## config.mk

```make
export PLATFORM = ihp-sg13g2
export DESIGN_NAME = cpu_control_unit
export DESIGN_NICKNAME = d
export VERILOG_FILES = /design/src/rtl/cpu_pkg.sv /design/src/rtl/cpu_regfile.sv /design/src/rtl/cpu_control_unit.sv
export SDC_FILE = /design/constraint.sdc
export NUM_CORES = 1
export LEC_CHECK = 0
export BUFFER_PORTS_ARGS = -buffer_cell sg13g2_buf_2
export CORE_ASPECT_RATIO = 2
export CORE_MARGIN = 20
export CORE_UTILIZATION = 40
export DETAILED_ROUTE_END_ITERATION = 8
export PLACE_DENSITY_LB_ADDON = 0.15
export SLEW_MARGIN = 25
export SYNTH_ARGS = -nofsm -noshare
export SYNTH_HDL_FRONTEND = slang
export SYNTH_SLANG_ARGS = --single-unit
```

## constraint.sdc

```tcl
create_clock -name clk -period 2.3 [get_ports clk]
set_input_delay 0.115 -clock clk [delete_from_list [all_inputs] [get_ports clk]]
set_output_delay 0.115 -clock clk [all_outputs]
set_load 0.01 [all_outputs]
```

## src/rtl/cpu_pkg.sv

```systemverilog
// Shared definitions for the 8-bit multi-cycle CPU control path.
// Holds the datapath widths, the instruction field positions, the opcode
// values and the sequencer state encoding.
package cpu_pkg;

  localparam int CPU_DATA_W  = 8;
  localparam int CPU_ADDR_W  = 8;
  localparam int CPU_INSTR_W = 16;

  // Instruction layout: [15:12] opcode, [11:10] rd, [9:8] rs, [7:0] imm
  localparam int OPC_MSB = 15;
  localparam int OPC_LSB = 12;
  localparam int RD_MSB  = 11;
  localparam int RD_LSB  = 10;
  localparam int RS_MSB  = 9;
  localparam int RS_LSB  = 8;
  localparam int IMM_MSB = 7;
  localparam int IMM_LSB = 0;

  localparam logic [3:0] OP_NOP  = 4'h0;
  localparam logic [3:0] OP_ALU  = 4'h1;
  localparam logic [3:0] OP_LDI  = 4'h2;
  localparam logic [3:0] OP_MOV  = 4'h3;
  localparam logic [3:0] OP_JMP  = 4'h4;
  localparam logic [3:0] OP_JC   = 4'h5;
  localparam logic [3:0] OP_JZ   = 4'h6;
  localparam logic [3:0] OP_HALT = 4'hF;

  typedef enum logic [2:0] {
    ST_IDLE      = 3'd0,
    ST_FETCH     = 3'd1,
    ST_DECODE    = 3'd2,
    ST_EXECUTE   = 3'd3,
    ST_WRITEBACK = 3'd4,
    ST_HALT      = 3'd5
  } state_e;

endpackage

```

## src/rtl/cpu_regfile.sv

```systemverilog
// 4x8 register file for the CPU.
// Ports:
//   clk, rst               clock, async active-high reset (clears all regs)
//   rd_a_sel_i/rd_a_data_o async read port A (operand a)
//   rd_b_sel_i/rd_b_data_o async read port B (operand b)
//   dbg_sel_i/dbg_data_o   async debug read port
//   wr_en_i/wr_sel_i/wr_data_i  synchronous write port
module cpu_regfile #(
  parameter int DATA_W   = 8,
  parameter int NUM_REGS = 4,
  parameter int SEL_W    = $clog2(NUM_REGS)
) (
  input  logic              clk,
  input  logic              rst,
  input  logic [SEL_W-1:0]  rd_a_sel_i,
  output logic [DATA_W-1:0] rd_a_data_o,
  input  logic [SEL_W-1:0]  rd_b_sel_i,
  output logic [DATA_W-1:0] rd_b_data_o,
  input  logic [SEL_W-1:0]  dbg_sel_i,
  output logic [DATA_W-1:0] dbg_data_o,
  input  logic              wr_en_i,
  input  logic [SEL_W-1:0]  wr_sel_i,
  input  logic [DATA_W-1:0] wr_data_i
);

  logic [DATA_W-1:0] regs_q [NUM_REGS];

  always_ff @(posedge clk or posedge rst) begin
    if (rst) begin
      for (int i = 0; i < NUM_REGS; i++) regs_q[i] <= '0;
    end else if (wr_en_i) begin
      regs_q[wr_sel_i] <= wr_data_i;
    end
  end

  assign rd_a_data_o = regs_q[rd_a_sel_i];
  assign rd_b_data_o = regs_q[rd_b_sel_i];
  assign dbg_data_o  = regs_q[dbg_sel_i];

endmodule

```

## src/rtl/cpu_control_unit.sv

```systemverilog
// Multi-cycle fetch/decode/execute sequencer for the 8-bit CPU.
// Owns PC, IR, carry/zero flags and the sticky illegal bit; the register file
// lives in cpu_regfile. Drives an external combinational ALU and reads an
// external asynchronous program ROM.
// Ports:
//   clk, rst             clock, async active-high reset
//   start                begin execution at PC=0 (honoured in IDLE/HALT only)
//   instr_addr/instr_data ROM address (= PC) and returned instruction word
//   alu_a/alu_b/alu_sel  ALU operands and operation select
//   alu_result/alu_carry ALU result and carry out
//   busy/halted          sequencer status
//   carry_flag/zero_flag registered ALU flags
//   illegal              sticky, set by an undefined opcode
//   dbg_sel/dbg_data     combinational register read for debug
// The sequencer state is visible on busy/halted; state_q is the single FSM
// register for anyone binding checkers inside the hierarchy.
module cpu_control_unit #(
  parameter int DATA_W   = 8,
  parameter int ADDR_W   = 8,
  parameter int NUM_REGS = 4
) (
  input  logic              clk,
  input  logic              rst,
  input  logic              start,
  output logic [ADDR_W-1:0] instr_addr,
  input  logic [15:0]       instr_data,
  output logic [DATA_W-1:0] alu_a,
  output logic [DATA_W-1:0] alu_b,
  output logic [2:0]        alu_sel,
  input  logic [DATA_W-1:0] alu_result,
  input  logic              alu_carry,
  output logic              busy,
  output logic              halted,
  output logic              carry_flag,
  output logic              zero_flag,
  output logic              illegal,
  input  logic [1:0]        dbg_sel,
  output logic [DATA_W-1:0] dbg_data
);
  import cpu_pkg::*;

  state_e                   state_q;
  logic [ADDR_W-1:0]        pc_q;
  logic [CPU_INSTR_W-1:0]   ir_q;
  logic [DATA_W-1:0]        op_a_q, op_b_q, result_q;
  logic                     carry_q, zero_q, illegal_q;
  logic [2:0]               alu_sel_q;
  logic                     busy_q, halted_q;

  logic [3:0]               opcode;
  logic [1:0]               rd_sel, rs_sel;
  logic [7:0]               imm;
  logic [DATA_W-1:0]        rd_a_data, rd_b_data, wb_data;
  logic                     wb_en;

  assign opcode = ir_q[OPC_MSB:OPC_LSB];
  assign rd_sel = ir_q[RD_MSB:RD_LSB];
  assign rs_sel = ir_q[RS_MSB:RS_LSB];
  assign imm    = ir_q[IMM_MSB:IMM_LSB];

  // Only ALU/LDI/MOV ever reach WRITEBACK, so the state alone enables the write.
  assign wb_en = (state_q == ST_WRITEBACK);

  always_comb begin
    wb_data = op_b_q;  // MOV
    case (opcode)
      OP_ALU:  wb_data = result_q;
      OP_LDI:  wb_data = DATA_W'(imm);
      default: wb_data = op_b_q;
    endcase
  end

  cpu_regfile #(.DATA_W(DATA_W), .NUM_REGS(NUM_REGS), .SEL_W(2)) u_regfile (
    .clk        (clk),
    .rst        (rst),
    .rd_a_sel_i (rd_sel),
    .rd_a_data_o(rd_a_data),
    .rd_b_sel_i (rs_sel),
    .rd_b_data_o(rd_b_data),
    .dbg_sel_i  (dbg_sel),
    .dbg_data_o (dbg_data),
    .wr_en_i    (wb_en),
    .wr_sel_i   (rd_sel),
    .wr_data_i  (wb_data)
  );

  always_ff @(posedge clk or posedge rst) begin
    if (rst) begin
      state_q   <= ST_IDLE;
      pc_q      <= '0;
      ir_q      <= '0;
      op_a_q    <= '0;
      op_b_q    <= '0;
      result_q  <= '0;
      carry_q   <= 1'b0;
      zero_q    <= 1'b0;
      illegal_q <= 1'b0;
      alu_sel_q <= 3'b000;
      busy_q    <= 1'b0;
      halted_q  <= 1'b0;
    end else begin
      case (state_q)
        ST_IDLE, ST_HALT: begin
          if (start) begin
            state_q  <= ST_FETCH;
            pc_q     <= '0;
            busy_q   <= 1'b1;
            halted_q <= 1'b0;
          end
        end
        ST_FETCH: begin
          ir_q    <= instr_data;
          pc_q    <= pc_q + ADDR_W'(1);
          state_q <= ST_DECODE;
        end
        ST_DECODE: begin
          // Operands are frozen here so a writeback to rd cannot disturb them.
          op_a_q    <= rd_a_data;
          op_b_q    <= rd_b_data;
          alu_sel_q <= (opcode == OP_ALU) ? imm[2:0] : 3'b000;
          state_q   <= ST_EXECUTE;
        end
        ST_EXECUTE: begin
          alu_sel_q <= 3'b000;
          state_q   <= ST_FETCH;
          case (opcode)
            OP_ALU: begin
              result_q <= alu_result;
              carry_q  <= alu_carry;
              zero_q   <= (alu_result == '0);
              state_q  <= ST_WRITEBACK;
            end
            OP_LDI, OP_MOV: state_q <= ST_WRITEBACK;
            OP_JMP:  pc_q <= ADDR_W'(imm);
            OP_JC:   if (carry_q) pc_q <= ADDR_W'(imm);
            OP_JZ:   if (zero_q)  pc_q <= ADDR_W'(imm);
            OP_NOP:  ;
            OP_HALT: begin
              state_q  <= ST_HALT;
              busy_q   <= 1'b0;
              halted_q <= 1'b1;
            end
            default: illegal_q <= 1'b1;
          endcase
        end
        ST_WRITEBACK: state_q <= ST_FETCH;
        default: begin
          state_q  <= ST_IDLE;
          busy_q   <= 1'b0;
          halted_q <= 1'b0;
        end
      endcase
    end
  end

  assign instr_addr = pc_q;
  assign alu_a      = op_a_q;
  assign alu_b      = op_b_q;
  assign alu_sel    = alu_sel_q;
  assign busy       = busy_q;
  assign halted     = halted_q;
  assign carry_flag = carry_q;
  assign zero_flag  = zero_q;
  assign illegal    = illegal_q;

endmodule
```

==> results.md, run 1 <==
- Vias in the first global route: between 3,000 and 4,000
- Worst Max-Slew Pin Slew: 362 ps
- Combinational family with the most area after synthesis: multiplexers
- Final wirelength: 18,300 microns
- Setup TNS: 0 ps
- Slew Viols, Final: 0
- Synthesis-to-layout area growth: 18.0%
- WL per Instance: approximately 36 microns
- Port bufs: 69
- Mux contribution to synthesized area: 24.8%
- Sequential-to-total area share from yosys stat: 51.4%
- CTS tree: done
- Slowest CP cell: nor2b_1
- Commonest non-fill, non-tap cell in the layout: dfrbpq_1
- Max-fanout violation count: 1
- Failing checks: max-fanout violations
- Status: finished, violations left
- Htree depth: 4
- Largest stage delay, worst path: 290 ps
- Distinct cells, synth: 32
- Sequential power share: 48.1%
- Maxcap violations: 0
- Initial Utilization: 41.0%
- Routed Antenna Nets: 0
- Hold WC Path Type: in -> reg
- Logic pwr share: 28.5%
- Critical-path cell list: nor2b_1 > nand2_1 > nor2_2 > buf_1 > mux2_1
- Compound-cell area share of the yosys netlist: 7.28%
- RSZ-0062 raised after global routing: no
- Pwr/cell area: 642 nW/um^2
- Leak: 0.748 uW
- Ratio of final minimum period to clock period: 63.7%
- Switching part of the total: 25.7%
- DRC: 0
- Switching power: 1690 uW
- Fin crit period: 1460 ps
- Die outline height: 248 microns
- Critical Path End Type: register
- Die Wd: 144 microns
- Synth warn: 1
- Core box area: 21,200 sq um
- Clock skew: 7.61 ps
- Final hold slack: 14.5 ps
- Max FO, Critical Path: 8
- Via count: 3,474
- I/O pin total: 70
- Starting DRT DRC Count: 205
- Die ar.: around 36,000 sq um
- Postcts setup bufs: 0
- Via/cell ratio: 6.76
- Simple-gate share of the synthesized area: between 10% and 20%
- FF+latch count, synth: 91
- Clk Latency, worst-skew pair: 300 ps
- Num CTS Buffers: 17
- Worst setup path startpoint: state_q[1]
- PnR Total Power: 6570 uW
- Synth Instances: 396
- Clock tree sinks: 91
- R2r startpoint: state_q[1]
- Internal power: 4880 uW
- Xor and xnor area share after synthesis: 0.167%
- Fraction of layout cells with a size suffix above 1: a little under a fifth
- Power share of the clock group: approximately a quarter
- GP Congestion: 0.521
- Critical path data arrival time: 1640 ps
- First-pass GRT wire length: 27,600 microns
- Synth area leaders: dfrbpq_1 (51%), mux2_1 (14%), mux4_1 (11%)
- Gr ovfl total: 0
- Leading area contributor after synthesis: dfrbpq_1
- Root Driver: buf_8
- Clock transition at path regs: 30 ps
- Pre-Repair DR Iteration Count: 4
- Final HPWL DP: 14,500 microns
- Placed insts: 475
- Most frequent cells in the layout: dfrbpq_1 (91), buf_2 (69), mux2_1 (68), buf_1 (43), o21ai_1 (42)
- Initial antenna violation count: 0
- Net Count, Synth: 426
- Syn_area_per_cell: 21.9 sq um
- Worst EP required: 2480 ps
- Max IR drop VDD: 6420 uV
- Layout fillers: 1,214
- Endpoints failing setup: 0
- Row count: 54
- Final hold vios: 0
- Antenna diode count: 0
- # Taps: 0
- HP Start: instr_data[8]
- Max clock buf depth: 2
- Post-Syn Area: 8670 sq um
- Slew HR: a little under nine tenths
- Critical path class: reg -> reg
- Post-Layout Cell Count: 514
- GRT Util Overall: roughly 7.2%
- Primary FF master, synth: dfrbpq_1
- Crit start category: register
- Post-layout nets: 541
- Largest net degree at the start of global routing: 17
- Max Clock Freq: roughly 0.68 GHz
- Area share of the largest cell type after synthesis: between 50 and 60%
[synthesized netlist by cell type, types with 11 or more instances]
cell type	number
buf_2	12
nand2_1	14
mux2_1	68
mux4_1	24
nand3_1	23
o21ai_1	42
nor2_1	12
dfrbpq_1	91
a22oi_1	16
inv_1	12
nand2b_1	11
nor2b_1	13
[path summary, 6_finish.rpt]
kind | to | slack (ps) | cells past startpoint
setup / recovery | result_q[0] | 840 | 5
hold / removal | ir_q[8] | 10 | 2
setup reg to reg | result_q[0] | 840 | 5
hold reg to reg | alu_sel[0] | 280 | 2
max in group asynchronous | instr_addr[2] | 1460 | 5
min in group asynchronous | u_regfile.regs_q[4] | 280 | 3
[routing by layer]
layer	global-route usage (%)	vias to the layer above	routed length, microns
Metal1	-	1770	-
Metal2	20.6	1649	10700
Metal3	9.58	55	7110
Metal4	0.195	0	471
Metal5	0	-	0
[what timing repair did]
item                      4_1_cts  5_1_grt
resized for setup               0        0
hold endpoints to repair       13        4
hold buffers                   13        4
[area by class of cell]
type,count,area [sq um],share of cell area [%]
inverter,13,72.6,0.709
sequential,91,4460,43.6
clock buffer,17,749,7.32
multi-input combinational,259,3710,36.3
timing repair buffer,129,1220,11.9
clock inverter,5,27.2,0.266
[cells by family after synthesis]
family	after synthesis
flip-flops	91
multiplexers	92
AND/OR/NAND/NOR	100
buffers and inverters	46
XOR/XNOR	1
AO/OA/AOI/OAI	66
[worst max-delay path: cells and delay by family, from the launching register on]
kind,cells,cell delay (ps)
DFF,1,250
muxes,1,210
and+or+nand+nor,3,640
buffers and inverters,1,240
[power by group through the flow]
stage / registers (uW) / clock network, uW / logic, uW
2_1_floorplan: 3040 / 0 / 1590
3_3_place_gp: 3180 / 0 / 1840
3_5_place_dp: 3190 / 0 / 1870
4_1_cts: 3170 / 1550 / 1890
5_1_grt: 3220 / 1620 / 2040
6_report: 3160 / 1530 / 1880
[registers in the layout, summed over array words and instances, names as in the netlist]
register and flops:
ir_q 16, carry_flag 1, busy 1, result_q 8, u_regfile.regs_q 32, state_q 3, halted 1, alu_a 8
alu_sel 3, alu_b 8, instr_addr 8, zero_flag 1, illegal 1
[per-stage QoR]
stage / utilization, % / instance area [sq um] / setup WS (ps)
2_1_floorplan: - / 8670 / 406
3_3_place_gp: 43.4 / 9180 / 906
3_5_place_dp: 43.4 / 9180 / 841
4_1_cts: 48.0 / 10200 / 836
5_1_grt: 48.4 / 10200 / 708
6_report: 48.4 / 10200 / 836
No activity file was read; power rests on OpenSTA's default activity.
==> run 2: changes to the inputs <==
ABC_AREA = 1   (was default)
clock period = 1.4 ns   (was 2.3 ns; I/O delays follow)
==> results.md, run 2 <==
- Worst EP required: 1570 ps (-910 ps)
- Die ar.: 35,500 sq um (-0.66%)
- Largest net degree at the start of global routing: 17 (unchanged)
- Via/cell ratio: 6.13 (-9.3%)
- Root Driver: buf_8
- Vias in the first global route: 4,372 (+21%)
- Initial Utilization: 40.8% (-0.15 points)
- Clock transition at path regs: 30 ps (about the same)
- Top Registers: u_regfile.regs_q (32), ir_q (16)
- Final hold vios: 0 (unchanged)
- Die Wd: 144 microns (-0.31%)
- Worst Max-Slew Pin Slew: 357 ps (-4.55 ps)
- GRT Util Overall: 7.88% (+0.67 points)
- Endpoints failing setup: 0 (unchanged)
- Distinct cells, synth: 26 (-19%)
- Maxcap violations: 0 (unchanged)
- Row count: 54 (unchanged)
- RR Endpoint: instr_addr[6]
- DRC: 0 (unchanged)
- Final HPWL DP: 16,100 microns (+11%)
- Kind of cell adding the most delay to the critical path: simple AND/OR/NAND/NOR gates
- Num CTS Buffers: 17 (unchanged)
- FF+latch count, synth: 91 (unchanged)
- R2R setup slack: 160 ps (-680 ps)
- GP Congestion: 0.519 (-0.44%)
- Starting DRT DRC Count: 253 (+23%)
- Critical-path cell list: inv_1 > nand2_1 > nor2_1 > nand3_1 > a21oi_2 > buf_1 > nor2_1 > a21oi_1
- Max-fanout violation count: 1 (unchanged)
- Largest register FFs: 32 (unchanged)
- Max FO, Critical Path: 6 (-2)
- Core box area: 21,100 sq um (-0.46%)
- Max clock buf depth: 2 (unchanged)
- Placed insts: 681 (+43%)
- R2r startpoint: ir_q[15]
- Critical Path End Type: register
- Setup TNS: 0 ps (unchanged)
- Via count: 4,464 (+28%)
- Max Clock Freq: 0.807 GHz (+18%)
- Routed Antenna Nets: 0 (unchanged)
- Seq. cell area: 4460 sq um (unchanged)
- Sequential-to-total area share from yosys stat: 51.9% (+0.43 points)
- Die outline height: 247 microns (-0.35%)
- Ratio of final minimum period to clock period: 88.5% (+25 points)
- Post-Syn Area: 8600 sq um (-0.84%)
- Final hold slack: 75.8 ps (+61.3 ps)
- Slew HR: 85.8% (+0.18 points)
- Htree depth: 4 (unchanged)
- Max IR drop VDD: 9550 uV (+49%)
- Largest stage delay, worst path: 220 ps (-70 ps)
- Port bufs: 69 (unchanged)
- Antenna diode count: 0 (unchanged)
- Fin crit period: 1240 ps (-225 ps)
- Multi-input logic area: 3520 sq um (-5.1%)
- Worst Path Buf+Inv: 2 (+1)
- Syn_area_per_cell: 15.0 sq um (-31%)
- Synthesis-to-layout area growth: 23.8%
- Synth warn: 1 (unchanged)
- Slew Viols, Final: 0 (unchanged)
- Hold WC Path Type: in -> async
- Commonest non-fill, non-tap cell in the layout: nand2_1
- WL per Instance: 27.1 microns (-24%)
- PnR Total Power: 11,100 uW (+69%)
- Critical path class: reg -> reg
- CTS tree: done
- Net Count, Synth: 603 (+42%)
- Clock skew: 7.77 ps (+0.161 ps)
- Crit start category: register
- Leak: 0.711 uW (-4.9%)
- Clk Latency, worst-skew pair: 300 ps (about the same)
- Synth Instances: 573 (+45%)
- # Taps: 0 (unchanged)
- Most frequent cell after synthesis: nand2_1
- Fraction of layout cells with a size suffix above 1: 16.6% (-1.9 points)
- Final wirelength: 19,800 microns (+7.8%)
- Most frequent cells in the layout: nand2_1 (144), o21ai_1 (106), dfrbpq_1 (91), buf_2 (74), inv_1 (60)
- Area share of the largest cell type after synthesis: 51.9% (+0.43 points)
- Post-Layout Cell Count: 728 (+42%)
- Failing checks: max-fanout violations
- Leading area contributor after synthesis: dfrbpq_1
- Post-layout nets: 755 (+40%)
- Postcts setup bufs: 0 (unchanged)
- Clock tree sinks: 91 (unchanged)
- Gr ovfl total: 0 (unchanged)
- First-pass GRT wire length: 30,400 microns (+10%)
- Primary FF master, synth: dfrbpq_1
- Slowest CP cell: dfrbpq_1
- RSZ-0062 raised after global routing: no
- Pre-Repair DR Iteration Count: 4 (unchanged)
- R2R cell count: 8 (+3)
- Initial antenna violation count: 0 (unchanged)
- Most frequent CP cell: nor2_1
- Most flop-heavy register: u_regfile.regs_q
- I/O pin total: 70 (unchanged)
- Status: finished, violations left
- Synth area leaders: dfrbpq_1 (52%), nand2_1 (12%), o21ai_1 (11%)
- Synth cell count leaders: nand2_1 (144), o21ai_1 (106), dfrbpq_1 (91)
- Pwr/cell area: 1040 nW/um^2 (+62%)
- Critical path data arrival time: 1410 ps (-230 ps)
- Layout fillers: 1,254 (+3.3%)
## run 2: kinds of logic (layout without fill, tap and decap cells)
group | count (synthesis) | after routing | share of synthesized area [%]
and+or+nand+nor | 230 | 230 | 21.4
AOI/OAI and AO/OA | 151 | 151 | 16.3
DFF | 91 | 91 | 51.9
buffers and inverters | 85 | 240 | 7.18
muxes | 15 | 15 | 3.17
xor gates and xnor gates | 1 | 1 | 0.169
## run 2: worst max path at each step
| stage | start | to | slack [ps] | cells after the start |
|---|---|---|---|---|
| after floorplan | rst | alu_a[0] | 330 | 1 |
| after global placement | state_q[1] | instr_addr[6] | 220 | 7 |
| after detailed placement | state_q[1] | alu_a[6] | 200 | 4 |
| after CTS | state_q[0] | ir_q[12] | 170 | 6 |
| after global routing | state_q[0] | ir_q[12] | 50 | 6 |
| final | ir_q[15] | instr_addr[6] | 160 | 8 |
## run 2: what timing repair did
item | 4_1_cts | 5_1_grt
hold endpoints to repair | 26 | 0
setup endpoints to repair | 0 | 0
hold buffers | 25 | 0
resized for setup | 0 | 0
## run 2: power by group
| group | switching (uW) | internal, uW |
|---|---|---|
| Combinational | 2020 | 1240 |
| Sequential | 477 | 4850 |
| Clock | 782 | 1720 |
| Total | 3280 | 7800 |
## run 2: area by class of cell
type	count	area share, %
clock buffer	17	7.04
clock inverter	5	0.256
inverter	60	3.19
multi-input combinational	397	33.1
sequential	91	41.9
timing repair buffer	158	14.5
## run 2: stage by stage
| stage | setup slack [ps] | utilization (%) | cell area (sq um) |
|---|---|---|---|
| floorplan | 328 | - | 8600 |
| global route | 52.1 | 50.5 | 10600 |
| finish | 160 | 50.5 | 10600 |
| detailed placement | 202 | 44.9 | 9460 |
| global placement | 220 | 44.9 | 9450 |
| CTS | 170 | 50.5 | 10600 |
## run 2: routing by layer
metal / share of wire [%] / track usage, % / up-vias / wire length (microns)
Metal1: - / - / 2273 / -
Metal2: 59 / 22.1 / 2055 / 11600
Metal3: 38 / 10.5 / 136 / 7430
Metal4: 3.8 / 0.0761 / 0 / 753
Metal5: 0 / 0 / - / 0
==> run 3: changes to the inputs <==
CTS_BUF_LIST = sg13g2_buf_4   (was default)
RECOVER_POWER = 25   (was default)
==> results.md, run 3 (synthesis results as in run 2) <==
- Setup TNS: 0 ps (unchanged)
- Die ar.: 35,500 sq um (unchanged)
- Leak: 0.726 uW (+2.1%)
- Pre-Repair DR Iteration Count: 4 (unchanged)
- Placed insts: 681 (unchanged)
- Final hold slack: 113 ps (+37.4 ps)
- Maxcap violations: 0 (unchanged)
- Slew HR: 85.7% (about the same)
- WL Metal2: 11,300 microns (-2.5%)
- Worst EP required: 1580 ps (about the same)
- Worst setup path startpoint: state_q[1]
- Fin crit period: 1240 ps (-2.86 ps)
- Critical-path cell list: nand2_2 > nor2_1 > buf_1 > mux2_1
- Worst Path Buf+Inv: 1 (-1)
- Max IR drop VDD: 8660 uV (-9.3%)
- DR WL Metal4: 995 microns (+32%)
- First-pass GRT wire length: 30,300 microns (-0.29%)
- R2r startpoint: state_q[1]
- Failing checks: max-fanout violations
- Final hold vios: 0 (unchanged)
- Routed Antenna Nets: 0 (unchanged)
- Critical path data arrival time: 1410 ps (about the same)
- WL per Instance: 27.0 microns (-0.54%)
- Gr ovfl total: 0 (unchanged)
- Max Clock Freq: 0.809 GHz (+0.23%)
- Final wirelength: 19,700 microns (-0.54%)
- Fraction of layout cells with a size suffix above 1: 16.2% (-0.41 points)
- Worst Max-Slew Pin Slew: 359 ps (+1.61 ps)
- Kind of cell adding the most delay to the critical path: simple AND/OR/NAND/NOR gates
- Seq. cell area: 4460 sq um (unchanged)
- Largest net degree at the start of global routing: 17 (unchanged)
- Die Wd: 144 microns (unchanged)
- Clk Latency, worst-skew pair: 290 ps (about the same)
- Max-fanout violation count: 1 (unchanged)
- Vias in the first global route: 4,377 (+0.11%)
- PnR Total Power: 9560 uW (-14%)
- Post-Layout Cell Count: 728 (unchanged)
- Status: finished, violations left
- Critical Path End Type: register
- # Taps: 0 (unchanged)
- Final HPWL DP: 16,100 microns (unchanged)
- Post-layout nets: 755 (unchanged)
- Largest register FFs: 32 (unchanged)
- Root Driver: buf_4
- RSZ-0062 raised after global routing: no
- Most frequent cells in the layout: nand2_1 (144), o21ai_1 (106), dfrbpq_1 (91), buf_2 (73), inv_1 (61)
- DRC: 0 (unchanged)
- Num CTS Buffers: 17 (unchanged)
- Slew Viols, Final: 0 (unchanged)
- Ratio of final minimum period to clock period: 88.3% (-0.20 points)
- Stages on the worst setup path: 4 (-4)
- Multi-input logic area: 3520 sq um (unchanged)
- Die outline height: 247 microns (unchanged)
- Port bufs: 69 (unchanged)
- Initial antenna violation count: 0 (unchanged)
- Clock tree sinks: 91 (unchanged)
- Via/cell ratio: 6.20 (+1.0%)
- RR Endpoint: alu_a[6]
- Max clock buf depth: 2 (unchanged)
- Synthesis-to-layout area growth: 17.7%
- Starting DRT DRC Count: 241 (-4.7%)
- Crit path capture: alu_a[6]
- Clock transition at path regs: 50 ps (+20 ps)
- GP Congestion: 0.519 (unchanged)
- Pwr/cell area: 945 nW/um^2 (-9.3%)
- R2R cell count: 4 (-4)
- Hold WC Path Type: in -> reg
- Largest stage delay, worst path: 310 ps (+90 ps)
- GRT Util Overall: 7.84% (-0.037 points)
- Top Registers: u_regfile.regs_q (32), ir_q (16)
- Row count: 54 (unchanged)
- Layout fillers: 1,292 (+3.0%)
- R2R setup slack: 160 ps (about the same)
- Initial Utilization: 40.8% (unchanged)
- Htree depth: 4 (unchanged)
- Via count: 4,510 (+1.0%)
- Max FO, Critical Path: 8 (+2)
- Endpoints failing setup: 0 (unchanged)
- Antenna diode count: 0 (unchanged)
- CTS tree: done
- Crit start category: register
- Commonest non-fill, non-tap cell in the layout: nand2_1
- Clock skew: 6.45 ps (-1.32 ps)
- Metal3 WL: 7360 microns (-0.98%)
- I/O pin total: 70 (unchanged)
- Critical path class: reg -> reg
- Slowest CP cell: nor2_1
- Core box area: 21,100 sq um (unchanged)
- Most flop-heavy register: u_regfile.regs_q
==> run 3: cell types whose count changed in the layout (fill, tap and decap cells not counted) <==
cell,delta
buf_1,+2
buf_16,-16
buf_2,-1
buf_4,+17
buf_8,-2
inv_1,+1
inv_2,-1
==> run 3: per-stage QoR <==
step                cell area [sq um]  utilization (%)  setup WS [ps]
floorplan                        8600                -            328
global placement                 9450             44.9            220
detailed placement               9460             44.9            202
CTS                             10100             48.1            174
global route                    10100             48.0           43.6
finish                          10100             48.0            163
==> run 3: power by group <==
group          internal (uW)  switching (uW)
Sequential              4830             474
Clock                    454             557
Combinational           1240            2010
Total                   6520            3050
==> run 3: tightest hold or removal path, cell delays in order <==
cell	delay [ps]
buf_2	50
inv_1	40
nand2_1	40
inv_1	60
nand2_1	60
o21ai_1	50
==> run 3: how the worst min path moves through the flow <==
stage                         from           to  slack, ps  depth (start not counted)
global route                 start   state_q[0]        110                          5
floorplan                alu_carry   carry_flag        170                          2
detailed placement   instr_data[6]      ir_q[6]        240                          3
global placement    instr_data[14]     ir_q[14]        240                          3
CTS                            rst  result_q[3]         60                          2
finish                       start   state_q[0]        110                          6
==> run 3: metal layers <==
| metal | part of all wire, % | vias to the layer above | global-route usage, % |
|---|---|---|---|
| Metal1 | - | 2273 | - |
| Metal2 | 57 | 2069 | 21.8 |
| Metal3 | 37 | 166 | 10.6 |
| Metal4 | 5.1 | 2 | 0.0761 |
| Metal5 | 0.076 | - | 0 |
==> run 3: what timing repair did <==
item                      4_1_cts  5_1_grt
hold buffers                   25        0
hold endpoints to repair       26        0
setup buffers                   0        0
gates resized for setup         0        0
==> run 3: final cells by class <==
type | instances | share of cell area, %
clock inverter | 5 | 0.269
multi-input combinational | 397 | 34.8
clock buffer | 17 | 2.44
sequential | 91 | 44.1
inverter | 60 | 3.34
timing repair buffer | 158 | 15.1
